==> src/rtl/sn74169_ctrl_pkg.sv <==
// Shared types and helpers for the sn74169 counter-chain sequencer.
package sn74169_ctrl_pkg;

    typedef enum logic [1:0] {
        ST_IDLE  = 2'b00,
        ST_LOAD  = 2'b01,
        ST_RUN   = 2'b10,
        ST_PAUSE = 2'b11
    } state_t;

    typedef enum logic [1:0] {
        OP_START  = 2'b00,
        OP_PAUSE  = 2'b01,
        OP_RESUME = 2'b10,
        OP_ABORT  = 2'b11
    } cmd_op_t;

    // A nibble is terminal when it is about to carry (up) or borrow (down).
    function automatic logic nibble_is_term(input logic [3:0] nib, input logic up);
        return up ? (nib == 4'hF) : (nib == 4'h0);
    endfunction

endpackage

==> src/rtl/sn74169_entb_gen.sv <==
// Per-stage carry-enable generation for a chain of 4-bit up/down counters.
// Stage k may count only when every lower nibble sits at its terminal value.
// Also flags the penultimate chain value, where the next step lands on terminal.
module sn74169_entb_gen
    import sn74169_ctrl_pkg::*;
#(
    parameter int NSTAGE = 2
) (
    input  logic                  i_run,
    input  logic                  i_up,
    input  logic [4*NSTAGE-1:0]   i_q,
    output logic [NSTAGE-1:0]     o_entb,
    output logic                  o_pen_hit
);

    logic [NSTAGE-1:0] w_nib_term;
    logic              w_nib0_pen;

    // Nibble 0 sits one step short of terminal: E when counting up, 1 when down.
    assign w_nib0_pen = i_up ? (i_q[3:0] == 4'hE) : (i_q[3:0] == 4'h1);

    genvar k;
    generate
        for (k = 0; k < NSTAGE; k++) begin : g_stage
            assign w_nib_term[k] = nibble_is_term(i_q[4*k +: 4], i_up);
            if (k == 0) begin : g_first
                assign o_entb[k] = ~i_run;
            end else begin : g_upper
                assign o_entb[k] = ~(i_run & (&w_nib_term[k-1:0]));
            end
        end

        if (NSTAGE == 1) begin : g_pen_single
            assign o_pen_hit = w_nib0_pen & (w_nib_term[0] | ~w_nib_term[0]);
        end else begin : g_pen_multi
            assign o_pen_hit = w_nib0_pen & (&w_nib_term[NSTAGE-1:1]);
        end
    endgenerate

endmodule

==> src/rtl/sn74169_seq_ctrl.sv <==
// Programmable interval timer sequencer driving a chain of sn74169 counters.
// Handles START/PAUSE/RESUME/ABORT, one-shot or auto-reload, and counts periods.
module sn74169_seq_ctrl
    import sn74169_ctrl_pkg::*;
#(
    parameter int NSTAGE = 2,
    parameter int PCW    = 8
) (
    input  logic                  i_clk,
    input  logic                  i_rstb,
    input  logic                  i_cmd_valid,
    output logic                  o_cmd_ready,
    input  logic [1:0]            i_cmd_op,
    input  logic [4*NSTAGE-1:0]   i_cmd_preset,
    input  logic                  i_cmd_dir,
    input  logic                  i_cmd_auto,
    input  logic [4*NSTAGE-1:0]   i_q,
    output logic [4*NSTAGE-1:0]   o_a,
    output logic                  o_loadb,
    output logic                  o_u_db,
    output logic                  o_enpb,
    output logic [NSTAGE-1:0]     o_entb,
    output logic                  o_busy,
    output logic                  o_tc_pulse,
    output logic                  o_illegal,
    output logic [PCW-1:0]        o_periods
);

    localparam int W = 4 * NSTAGE;

    state_t          r_state;
    logic [W-1:0]    r_a;
    logic            r_loadb;
    logic            r_udb;
    logic            r_enpb;
    logic            r_auto;
    logic            r_tc;
    logic            r_ill;
    logic [PCW-1:0]  r_periods;

    logic            w_accept;
    logic            w_run;
    logic            w_pen_hit;
    logic            w_load_term;

    assign o_cmd_ready = (r_state != ST_LOAD);
    assign o_busy      = (r_state != ST_IDLE);
    assign w_accept    = i_cmd_valid & o_cmd_ready;
    assign w_run       = (r_state == ST_RUN);
    // The direction register doubles as the latched START direction.
    assign w_load_term = r_udb ? (&r_a) : ~(|r_a);

    assign o_a        = r_a;
    assign o_loadb    = r_loadb;
    assign o_u_db     = r_udb;
    assign o_enpb     = r_enpb;
    assign o_tc_pulse = r_tc;
    assign o_illegal  = r_ill;
    assign o_periods  = r_periods;

    sn74169_entb_gen #(
        .NSTAGE    (NSTAGE)
    ) u_entb_gen (
        .i_run     (w_run),
        .i_up      (r_udb),
        .i_q       (i_q),
        .o_entb    (o_entb),
        .o_pen_hit (w_pen_hit)
    );

    // Sequencer FSM: terminal-count handling first, accepted commands override it.
    always_ff @(posedge i_clk) begin
        if (!i_rstb) begin
            r_state   <= ST_IDLE;
            r_a       <= '0;
            r_loadb   <= 1'b1;
            r_udb     <= 1'b1;
            r_enpb    <= 1'b1;
            r_auto    <= 1'b0;
            r_tc      <= 1'b0;
            r_ill     <= 1'b0;
            r_periods <= '0;
        end else begin
            r_tc  <= 1'b0;
            r_ill <= 1'b0;

            case (r_state)
                ST_LOAD: begin
                    if (w_load_term) begin
                        r_tc      <= 1'b1;
                        r_periods <= r_periods + PCW'(1);
                        if (r_auto) begin
                            r_loadb <= 1'b0;
                        end else begin
                            r_state <= ST_IDLE;
                            r_loadb <= 1'b1;
                        end
                    end else begin
                        r_state <= ST_RUN;
                        r_loadb <= 1'b1;
                        r_enpb  <= 1'b0;
                    end
                end
                ST_RUN: begin
                    if (w_pen_hit) begin
                        r_tc      <= 1'b1;
                        r_periods <= r_periods + PCW'(1);
                        r_enpb    <= 1'b1;
                        if (r_auto) begin
                            r_state <= ST_LOAD;
                            r_loadb <= 1'b0;
                        end else begin
                            r_state <= ST_IDLE;
                        end
                    end
                end
                default: begin
                end
            endcase

            if (w_accept) begin
                case (cmd_op_t'(i_cmd_op))
                    OP_START: begin
                        r_state   <= ST_LOAD;
                        r_a       <= i_cmd_preset;
                        r_udb     <= i_cmd_dir;
                        r_auto    <= i_cmd_auto;
                        r_loadb   <= 1'b0;
                        r_enpb    <= 1'b1;
                        r_periods <= '0;
                    end
                    OP_PAUSE: begin
                        if (w_run && !w_pen_hit) begin
                            r_state <= ST_PAUSE;
                            r_enpb  <= 1'b1;
                        end else begin
                            r_ill <= 1'b1;
                        end
                    end
                    OP_RESUME: begin
                        if (r_state == ST_PAUSE) begin
                            r_state <= ST_RUN;
                            r_enpb  <= 1'b0;
                        end else begin
                            r_ill <= 1'b1;
                        end
                    end
                    OP_ABORT: begin
                        if (r_state != ST_IDLE) begin
                            r_state <= ST_IDLE;
                            r_loadb <= 1'b1;
                            r_enpb  <= 1'b1;
                        end else begin
                            r_ill <= 1'b1;
                        end
                    end
                endcase
            end
        end
    end

endmodule
==> config.mk <==
export PLATFORM = ihp-sg13g2
export DESIGN_NAME = sn74169_seq_ctrl
export DESIGN_NICKNAME = d
export VERILOG_FILES = /design/src/rtl/sn74169_ctrl_pkg.sv /design/src/rtl/sn74169_entb_gen.sv /design/src/rtl/sn74169_seq_ctrl.sv
export SDC_FILE = /design/constraint.sdc
export NUM_CORES = 1
export LEC_CHECK = 0
export BUFFER_PORTS_ARGS = -buffer_cell sg13g2_buf_2
export CAP_MARGIN = 10
export CORE_MARGIN = 20
export CORE_UTILIZATION = 48
export CTS_CLUSTER_SIZE = 6
export DETAILED_ROUTE_END_ITERATION = 7
export PLACE_DENSITY = 0.74
export REMOVE_ABC_BUFFERS = 1
export SLEW_MARGIN = 20
export SYNTH_ARGS = -nofsm -noshare
export SYNTH_HDL_FRONTEND = slang
export SYNTH_SLANG_ARGS = --single-unit
==> constraint.sdc <==
create_clock -name i_clk -period 1.1 [get_ports i_clk]
set_input_delay 0.055 -clock i_clk [delete_from_list [all_inputs] [get_ports i_clk]]
set_output_delay 0.055 -clock i_clk [all_outputs]
set_load 0.01 [all_outputs]
==> results of run 1 <==
==> flip-flops by register name (all words and copies together), names as in the netlist <==
signal / count
o_a: 8
o_enpb: 1
o_illegal: 1
o_loadb: 1
o_periods: 8
o_tc_pulse: 1
o_u_db: 1
r_auto: 1
r_state: 2
==> worst min-delay path: stages <==
cell     delay, ns
buf_2         0.09
nand2_1       0.04
a21oi_1       0.03
==> worst min path at each step <==
stage	start	to	slack, ns	cells past startpoint
after floorplan	i_rstb	o_u_db	0.12	1
after global placement	i_cmd_valid	o_illegal	0.25	3
after detailed placement	i_cmd_valid	o_illegal	0.25	3
after CTS	i_cmd_valid	o_illegal	0.04	3
after global routing	i_cmd_valid	o_illegal	0.06	3
final	i_cmd_valid	o_illegal	0.05	3
==> layout by cell type (no fill, tap or decap) <==
cell type   n
xor2_1      1
nand3b_1    1
a21oi_2     2
a21oi_1    10
nor4_1      2
nor4_2      2
or2_2       2
buf_1      22
nor3_1      4
inv_1       8
mux2_2      2
nand2b_1    4
o21ai_1     9
nand2_2     1
inv_4       1
dfrbpq_1   20
buf_4       8
buf_8       1
and2_1     19
dfrbpq_2    4
or3_1       3
a21o_1      5
mux2_1     14
nand4_1     5
nor2_1     17
a221oi_1    2
a22oi_1     2
buf_2      53
nor2b_2     2
nand2_1    10
or2_1       1
and4_1      3
and3_1      1
tiehi      24
and2_2      1
nor2b_1     3
nand3_1     8
==> where the power goes <==
part           switching (mW)  internal [mW]
Sequential            0.00936           1.19
Clock                   0.184          0.168
Combinational          0.0868         0.0889
==> through the flow <==
stage | hold slack (ns) | cells | area, µm² | utilization | worst slack [ns]
final | 0.04656 | 277 | 3661 | 0.6638 | -0.03047
after global routing | 0.05562 | 277 | 3661 | 0.6638 | -0.08292
after CTS | 0.04038 | 275 | 3640 | 0.6599 | -0.002802
after detailed placement | 0.2501 | 268 | 3531 | 0.6401 | -0.06327
after global placement | 0.2490 | 268 | 3531 | 0.6401 | -0.005539
after floorplan | 0.1204 | 193 | 2867 | - | -0.2675
==> cell families (layout without fill, tap and decap cells) <==
logic type,after synthesis,in the layout,synth area share
XOR/XNOR,1,1,0.005099
buffers and inverters,18,93,0.07075
AND/OR/NAND/NOR,89,89,0.2964
other,1,24,0.002549
flip-flops,24,24,0.4130
multiplexers,16,16,0.1033
AO/OA/AOI/OAI,30,30,0.1090
==> area by class of cell <==
cell class	count	area, µm²
clock buffer	5	72.58
fill	285	1854
inverter	9	54.43
multi-input combinational	136	1470
sequential	24	1183
tie	24	174.2
timing repair buffer	79	707.6
==> timing repair <==
action	in CTS	in global routing
setup endpoints to repair	11	16
setup buffers	2	2
resized for setup	6	4
pin swaps	5	4
==> layer usage <==
layer / up-vias / GRT usage
Metal3: 19 / 0.08771
Metal1: 808 / -
Metal2: 588 / 0.1515
Metal4: 0 / 0
Metal5: - / 0
==> summary.md, run 1 <==
| Metric | Value |
|---|---|
| Status | finished, violations left |
| Failing checks | setup timing |
| Pwr/cell area | between 400 and 500 nW/µm² |
| Antenna cells | 0 |
| Seq cells post-synth | 24 |
| Leak pwr | between 100 and 150 nW |
| Core area | around 5500 µm² |
| Post-layout min period | ~1.1 ns |
| CTS buffer count | 5 |
| CTS sink cnt | 24 |
| Sum of buffers and inverters on the critical path | 1 |
| Reg-to-Reg Start | o_u_db |
| Largest net degree at the start of global routing | 9 |
| CTS root buf | buf_4 |
| Drt total wl | 5654 µm |
| GRT overflow | 0 |
| Initial DRC count | about 120 |
| Total GRT Usage | 0.05776 |
| Synth unique cells | 36 |
| DRC | 0 |
| Share of cells above drive strength 1 | 0.2852 |
| H-tree depth | 2 |
| Critical path endpoint | o_enpb |
| Post-DP HPWL | ~4700 µm |
| Synth cell count leaders | dfrbpq_1 (24), and2_1 (19), nor2_1 (17) |
| Worst Hold Class | in2reg |
| Top Layer Used | Metal4 |
| Final Max Slew Viols | 0 |
| Site Rows | 19 |
| Critical path data arrival time | about 1.2 ns |
| Clock latency at the later pin of the worst-skew pair | between 0.15 and 0.2 ns |
| Worst Skew | 0.004009 ns |
| DR vias/cell | 5.108 |
| Vias in the first global route | 1,437 |
| Crit path launch | o_u_db |
| Slew Limit Headroom | 0.9356 |
| Global-route wire length before repair | 8870 µm |
| Io pins | 48 |
| Final ANT Viol Nets | 0 |
| N_taps | 0 |
| Max_cap viols | 0 |
| Setup violations, final | 5 |
| Worst-Margin Slew | roughly 0.16 ns |
| Worst Setup Slack, final | -0.03047 ns |
| DR WL Metal4 | about 82 µm |
| Max Fanout on Critical Path | 7 |
| Wl on Metal2 | around 3200 µm |
| DR WL/cell | 20.41 µm |
| Routability congestion estimate | 0.5498 |
| Initial antenna violation count | 0 |
| FMAX | slightly below 0.9 GHz |
| Number of buffers added on ports | between 40 and 50 |
| Setup slack, reg-to-reg | -0.03 ns |
| FF-to-FF path depth | 6 |
| Nets@finish | 302 |
| CP Launch Type | flop |
| RR Endpoint | o_enpb |
| Worst vdd ir | 7611 µV |
| Vias | about 1,400 |
| Unrepaired setup endpoints after global routing | yes |
| Final Hold Violating Endpoints | 0 |
| Max-fanout violation count | 0 |
| Most common cell in the netlist | dfrbpq_1 |
| Synth top area cells | dfrbpq_1 (41%), mux2_1 (8.9%), and2_1 (6.1%) |
| Cell taking the most area after synthesis | dfrbpq_1 |
| Synth Instances | about 180 |
| Post-Syn Area | roughly 2800 µm² |
| Fin Setup TNS | -0.06908 ns |
| Main synth FF type | dfrbpq_1 |
| Initial Util | 0.5161 |
| Synth top area share | 0.4130 |
| Wire length on Metal3 | 2350 µm |
| Worst Path Required | ~1.2 ns |
| Hold Buf Count CTS | 0 |
| Crit-path cells | and4_1 > a22oi_1 > or2_2 > buf_1 > a221oi_1 > or3_1 |
| TritonCTS clock tree | built |
| DIE AREA | between 10,000 and 15,000 µm² |
| CP peak stage delay | between 0.2 and 0.25 ns |
| Crit share post-route | 1.028 |
| Clk buf depth | 2 |
| Clock Pin Slew Worst Setup and Hold Paths | about 0.05 ns |
| Syn. warnings | 1 |
| Syn_area_per_cell | about 16 µm² |
| Post-synthesis sequential area ratio | 0.4130 |
| Chip Height | 117.0 µm |
| CP Class | reg2reg |
| Setup crit end kind | flop |
| Total power | about 1.7 mW |
| CP Depth | 6 |
| Layout area overhead | 28.62% |
| Drt first pass iters | 4 |
| Worst-path cell with the longest stage delay | dfrbpq_2 |
| Horiz. Die Dim | roughly 120 µm |
| Cell family with the largest share of critical-path delay | simple AND/OR/NAND/NOR gates |
No activity file was read; power rests on OpenSTA's default activity.
==> run 2: changes to the inputs <==
SKIP_LAST_GASP = 1   (was not set)
==> summary.md, run 2 (synthesis results as in run 1) <==
| Metric | Value |
|---|---|
| Nets@finish | 302 (unchanged) |
| Failing checks | setup timing (unchanged) |
| Most common cell after layout, fill and taps aside | buf_2 (unchanged) |
| N_taps | 0 (unchanged) |
| CP Launch Type | flop (unchanged) |
| Cell area after layout | 3661 µm² (unchanged) |
| FMAX | 0.8887 GHz (was 0.8846 GHz) |
| GRT overflow | 0 (unchanged) |
| Antenna cells | 0 (unchanged) |
| Worst Hold Class | in2reg (unchanged) |
| Worst-path cell with the longest stage delay | dfrbpq_2 (unchanged) |
| Post-route insts no fill | 277 (unchanged) |
| CP Class | reg2reg (unchanged) |
| Leak pwr | 134.7 nW (unchanged) |
| Critical path data arrival time | 1.21 ns (about the same) |
| Worst Skew | 0.004226 ns (was 0.004009 ns) |
| Total power | 1.726 mW (about the same) |
| Setup crit end kind | flop (unchanged) |
| Layout area overhead | 28.62% (unchanged) |
| CTS root buf | buf_4 (unchanged) |
| Global-route wire length before repair | 8863 µm (was 8870 µm) |
| Final Max Slew Viols | 0 (unchanged) |
| Crit share post-route | 1.023 (was 1.028) |
| DR WL Metal4 | 81 µm (was 82 µm) |
| Max_cap viols | 0 (unchanged) |
| DR vias/cell | 5.126 (was 5.108) |
| Multi-input gate area | 1470 µm² (unchanged) |
| Largest net degree at the start of global routing | 9 (unchanged) |
| Worst-Margin Slew | 0.1567 ns (was 0.1616 ns) |
| Drt first pass iters | 4 (unchanged) |
| Storage element area | 1183 µm² (unchanged) |
| Clock Pin Slew Worst Setup and Hold Paths | 0.05 ns (about the same) |
| TritonCTS clock tree | built (unchanged) |
| Initial Util | 0.5161 (unchanged) |
| Final Hold Violating Endpoints | 0 (unchanged) |
| Crit path launch | o_u_db (unchanged) |
| Dpl cell area | 3531 µm² (unchanged) |
| Clock latency at the later pin of the worst-skew pair | 0.19 ns (about the same) |
| Post-layout min period | 1.125 ns (was 1.130 ns) |
| Unrepaired setup endpoints after global routing | yes (unchanged) |
| Pre-CTS setup slack | -0.06327 ns (unchanged) |
| Fin Setup TNS | -0.06476 ns (was -0.06908 ns) |
| Worst vdd ir | 7611 µV (about the same) |
| Number of buffers added on ports | 47 (unchanged) |
| Post-placement cell count | 268 (unchanged) |
| Worst Path Required | 1.18 ns (about the same) |
| Reg power frac | 0.695 (about the same) |
| H-tree depth | 2 (unchanged) |
| Gate power share | 0.102 (about the same) |
| Pwr/cell area | 471.5 nW/µm² (was 471.4 nW/µm²) |
| Wl on Metal2 | 3232 µm (was 3221 µm) |
| Max Fanout on Critical Path | 7 (unchanged) |
| CP peak stage delay | 0.22 ns (about the same) |
| P_int | 1.446 mW (about the same) |
| CTS sink cnt | 24 (unchanged) |
| Total GRT Usage | 0.05776 (unchanged) |
| Hold WS | 0.04550 ns (was 0.04656 ns) |
| Wire length on Metal3 | 2341 µm (was 2350 µm) |
| Setup violations, final | 4 (was 5) |
| # fillers | 285 (unchanged) |
| DRC | 0 (unchanged) |
| Initial antenna violation count | 0 (unchanged) |
| Reg-to-Reg Start | o_u_db (unchanged) |
| Crit-path cells | and4_1 > a22oi_1 > or2_2 > buf_1 > a221oi_1 > or3_1 (unchanged) |
| Routability congestion estimate | 0.5498 (unchanged) |
| Chip Height | 117.0 µm (unchanged) |
| Sw power | 0.2802 mW (was 0.2800 mW) |
| DIE AREA | 13,690 µm² (unchanged) |
| Io pins | 48 (unchanged) |
| Site Rows | 19 (unchanged) |
| Clk buf depth | 2 (unchanged) |
| CTS buffer count | 5 (unchanged) |
| Final ANT Viol Nets | 0 (unchanged) |
| Max-fanout violation count | 0 (unchanged) |
| Drt total wl | 5654 µm (unchanged) |
| Initial DRC count | 109 (was 119) |
| Switch share | 0.1623 (was 0.1622) |
| Status | finished, violations left (unchanged) |
| Clock Power Share | 0.204 (about the same) |
| Post-DP HPWL | 4737 µm (unchanged) |
| Share of cells above drive strength 1 | 0.2852 (unchanged) |
| Vias | 1,420 (was 1,415) |
| Vias in the first global route | 1,438 (was 1,437) |
| Horiz. Die Dim | 117.0 µm (unchanged) |
| Most frequent cells in the layout | buf_2 (53), tiehi (24), buf_1 (22) (unchanged) |
| Final Util | 0.6638 (unchanged) |
| Slew Limit Headroom | 0.9375 (was 0.9356) |
| Worst Setup Slack, final | -0.02529 ns (was -0.03047 ns) |
| DR WL/cell | 20.41 µm (unchanged) |
| Core area | 5516 µm² (unchanged) |
| Hold path start | i_cmd_valid (unchanged) |
[run 2: cell counts in the layout (fill, tap and decap cells not counted)]
No cell type changed its count.
[run 2: what timing repair did]
| action | in CTS | in global routing |
|---|---|---|
| setup endpoints to repair | 11 | 16 |
| gates resized for setup | 4 | 6 |
| gates cloned | 0 | 0 |
| setup buffers | 2 | 2 |
| pin swaps | 4 | 4 |
| hold buffers | 0 | 0 |
[run 2: critical path: cells and delay by family (launching register included)]
kind,cells,cell delay (ns)
and+or+nand+nor,3,0.48
DFF,1,0.22
AOI/OAI and AO/OA,2,0.22
buffers and inverters,1,0.10
[run 2: cell type report]
class	instances	share of cell area
multi-input cells	136	0.4014
inverters	9	0.01487
tie cells	24	0.04757
repair buffers	79	0.1933
clock buffers	5	0.01982
flip-flops and latches	24	0.3231
[run 2: worst paths after layout]
kind                                endpoint  slack [ns]  cells after the start
worst min register to register  o_periods[7]        0.37                      2
worst max-delay path                  o_enpb       -0.03                      6
worst max register to register        o_enpb       -0.03                      6
worst min-delay path               o_illegal        0.05                      3
[run 2: power groups by stage]
stage	Sequential [mW]	Combinational [mW]	Clock, mW
after global placement	1.21	0.170	0
after global routing	1.20	0.194	0.390
after detailed placement	1.21	0.172	0
after floorplan	1.22	0.0788	0
final	1.20	0.175	0.352
after CTS	1.20	0.174	0.363
[run 2: routing by layer]
| metal | track usage | vias up | share of wire |
|---|---|---|---|
| Metal1 | - | 808 | - |
| Metal5 | 0 | - | 0 |
| Metal2 | 0.1515 | 588 | 0.57 |
| Metal3 | 0.08771 | 24 | 0.41 |
| Metal4 | 0 | 0 | 0.014 |
==> run 3: changes to the inputs <==
CORE_MARGIN = 17   (was 20)
==> summary.md, run 3 (synthesis results as in run 1) <==
| Metric | Value |
|---|---|
| Most common cell after layout, fill and taps aside | buf_2 (unchanged) |
| N_taps | 0 (unchanged) |
| Final Max Slew Viols | 0 (unchanged) |
| Clock Pin Slew Worst Setup and Hold Paths | 0.05 ns (about the same) |
| Unrepaired setup endpoints after global routing | yes (unchanged) |
| Final ANT Viol Nets | 0 (unchanged) |
| Multi-input gate area | 1506 µm² (was 1470 µm²) |
| Initial DRC count | 109 (unchanged) |
| Critical path data arrival time | 1.17 ns (was 1.21 ns) |
| TritonCTS clock tree | built (unchanged) |
| Number of buffers added on ports | 47 (unchanged) |
| Worst Hold Class | in2reg (unchanged) |
| Final Util | 0.6826 (was 0.6638) |
| Horiz. Die Dim | 111.0 µm (was 117.0 µm) |
| Max Fanout on Critical Path | 4 (was 7) |
| Leak pwr | 126.7 nW (was 134.7 nW) |
| # fillers | 288 (was 285) |
| DIE AREA | 12,320 µm² (was 13,690 µm²) |
| DR vias/cell | 5.254 (was 5.126) |
| Drt total wl | 5920 µm (was 5654 µm) |
| Post-DP HPWL | 4824 µm (was 4737 µm) |
| CP Class | reg2reg (unchanged) |
| Core area | 5481 µm² (was 5516 µm²) |
| Initial Util | 0.5194 (was 0.5161) |
| Global-route wire length before repair | 9432 µm (was 8863 µm) |
| Worst vdd ir | 5003 µV (was 7611 µV) |
| Switch share | 0.1634 (was 0.1623) |
| Clock latency at the later pin of the worst-skew pair | 0.19 ns (about the same) |
| GRT overflow | 0 (unchanged) |
| Reg power frac | 0.693 (was 0.695) |
| CTS root buf | buf_4 (unchanged) |
| H-tree depth | 2 (unchanged) |
| Setup violations, final | 2 (was 4) |
| Initial antenna violation count | 0 (unchanged) |
| Vias in the first global route | 1,538 (was 1,438) |
| Failing checks | setup timing (unchanged) |
| Pwr/cell area | 461.9 nW/µm² (was 471.5 nW/µm²) |
| P_int | 1.446 mW (about the same) |
| Total GRT Usage | 0.06721 (was 0.05776) |
| Most frequent cells in the layout | buf_2 (53), buf_1 (29), tiehi (24) (was buf_2 (53), tiehi (24), buf_1 (22)) |
| Worst Setup Slack, final | -0.002306 ns (was -0.02529 ns) |
| Status | finished, violations left (unchanged) |
| Layout area overhead | 31.42% (was 28.62%) |
| Hold WS | 0.05928 ns (was 0.04550 ns) |
| Sw power | 0.2824 mW (was 0.2802 mW) |
| Chip Height | 111.0 µm (was 117.0 µm) |
| Clk buf depth | 2 (unchanged) |
| Vias | 1,487 (was 1,420) |
| Wire length on Metal3 | 2272 µm (was 2341 µm) |
| Worst-Margin Slew | 0.1800 ns (was 0.1567 ns) |
| Routability congestion estimate | 0.5355 (was 0.5498) |
| Final Hold Violating Endpoints | 0 (unchanged) |
| Drt first pass iters | 4 (unchanged) |
| FMAX | 0.9072 GHz (was 0.8887 GHz) |
| DR WL Metal4 | 146 µm (was 81 µm) |
| CP Launch Type | flop (unchanged) |
| Largest net degree at the start of global routing | 9 (unchanged) |
| Crit share post-route | 1.002 (was 1.023) |
| Antenna cells | 0 (unchanged) |
| Setup crit end kind | flop (unchanged) |
| Worst Skew | 0.002943 ns (was 0.004226 ns) |
| DRC | 0 (unchanged) |
| CTS sink cnt | 24 (unchanged) |
| Max_cap viols | 0 (unchanged) |
| CTS buffer count | 5 (unchanged) |
| Worst Path Required | 1.17 ns (was 1.18 ns) |
| Gate power share | 0.105 (was 0.102) |
| Wl on Metal2 | 3500 µm (was 3232 µm) |
| Total power | 1.728 mW (was 1.726 mW) |
| Post-layout min period | 1.102 ns (was 1.125 ns) |
| Max-fanout violation count | 0 (unchanged) |
| Share of cells above drive strength 1 | 0.2933 (was 0.2852) |
| Clock Power Share | 0.202 (was 0.204) |
| DR WL/cell | 20.92 µm (was 20.41 µm) |
| Slew Limit Headroom | 0.9282 (was 0.9375) |
| Storage element area | 1181 µm² (was 1183 µm²) |
| Hold Buf Count CTS | 0 (unchanged) |
| Nets@finish | 308 (was 302) |
| Site Rows | 19 (unchanged) |
| Io pins | 48 (unchanged) |
==> run 3: final timing paths <==
check | from | endpoint | slack, ns | depth (start not counted)
worst min-delay path | i_cmd_valid | o_illegal | 0.06 | 3
worst min register to register | o_periods[7] | o_periods[7] | 0.38 | 2
worst max register to register | o_u_db | r_state[0] | -0.002 | 6
worst max-delay path | o_u_db | r_state[0] | -0.002 | 6
==> run 3: area by class of cell <==
| cell class | instances | area share |
|---|---|---|
| Clock buffer | 5 | 0.01940 |
| Inverter | 9 | 0.01455 |
| Multi-Input combinational cell | 136 | 0.4025 |
| Sequential cell | 24 | 0.3157 |
| Tie cell | 24 | 0.04656 |
| Timing Repair Buffer | 85 | 0.2013 |
==> run 3: metal layers <==
layer | track usage | vias up | share of wire
Metal2 | 0.1875 | 636 | 0.59
Metal5 | 0 | - | 0
Metal4 | 0 | 0 | 0.025
Metal3 | 0.09351 | 30 | 0.38
Metal1 | - | 821 | -
==> run 3: timing repair <==
item | CTS | global route
pin swaps | 4 | 11
setup buffers | 1 | 8
gates resized for setup | 6 | 11
endpoints found under the setup margin | 13 | 20
==> run 3: power groups by stage <==
| stage | registers (mW) | logic [mW] | clock network (mW) |
|---|---|---|---|
| finish | 1.20 | 0.181 | 0.349 |
| global route | 1.20 | 0.200 | 0.392 |
| CTS | 1.20 | 0.173 | 0.355 |
| detailed placement | 1.21 | 0.170 | 0 |
| global placement | 1.21 | 0.166 | 0 |
| floorplan | 1.22 | 0.0788 | 0 |
==> run 3: worst max-delay path: stages, from the launching register on <==
cell	delay (ns)
dfrbpq_2	0.21
and4_1	0.16
a22oi_1	0.10
buf_2	0.12
or3_1	0.20
a21o_1	0.14
a21oi_2	0.07
==> run 3: per-stage QoR <==
stage / TNS, ns / std cells / cell area (µm²) / setup slack [ns]
after floorplan: -3.532 / 193 / 2867 / -0.2675
after global placement: -0.1727 / 269 / 3518 / -0.04932
after detailed placement: -0.1299 / 269 / 3518 / -0.03481
after CTS: -0.01617 / 275 / 3618 / -0.01042
after global routing: -0.5375 / 283 / 3741 / -0.06798
final: -0.003412 / 283 / 3741 / -0.002306
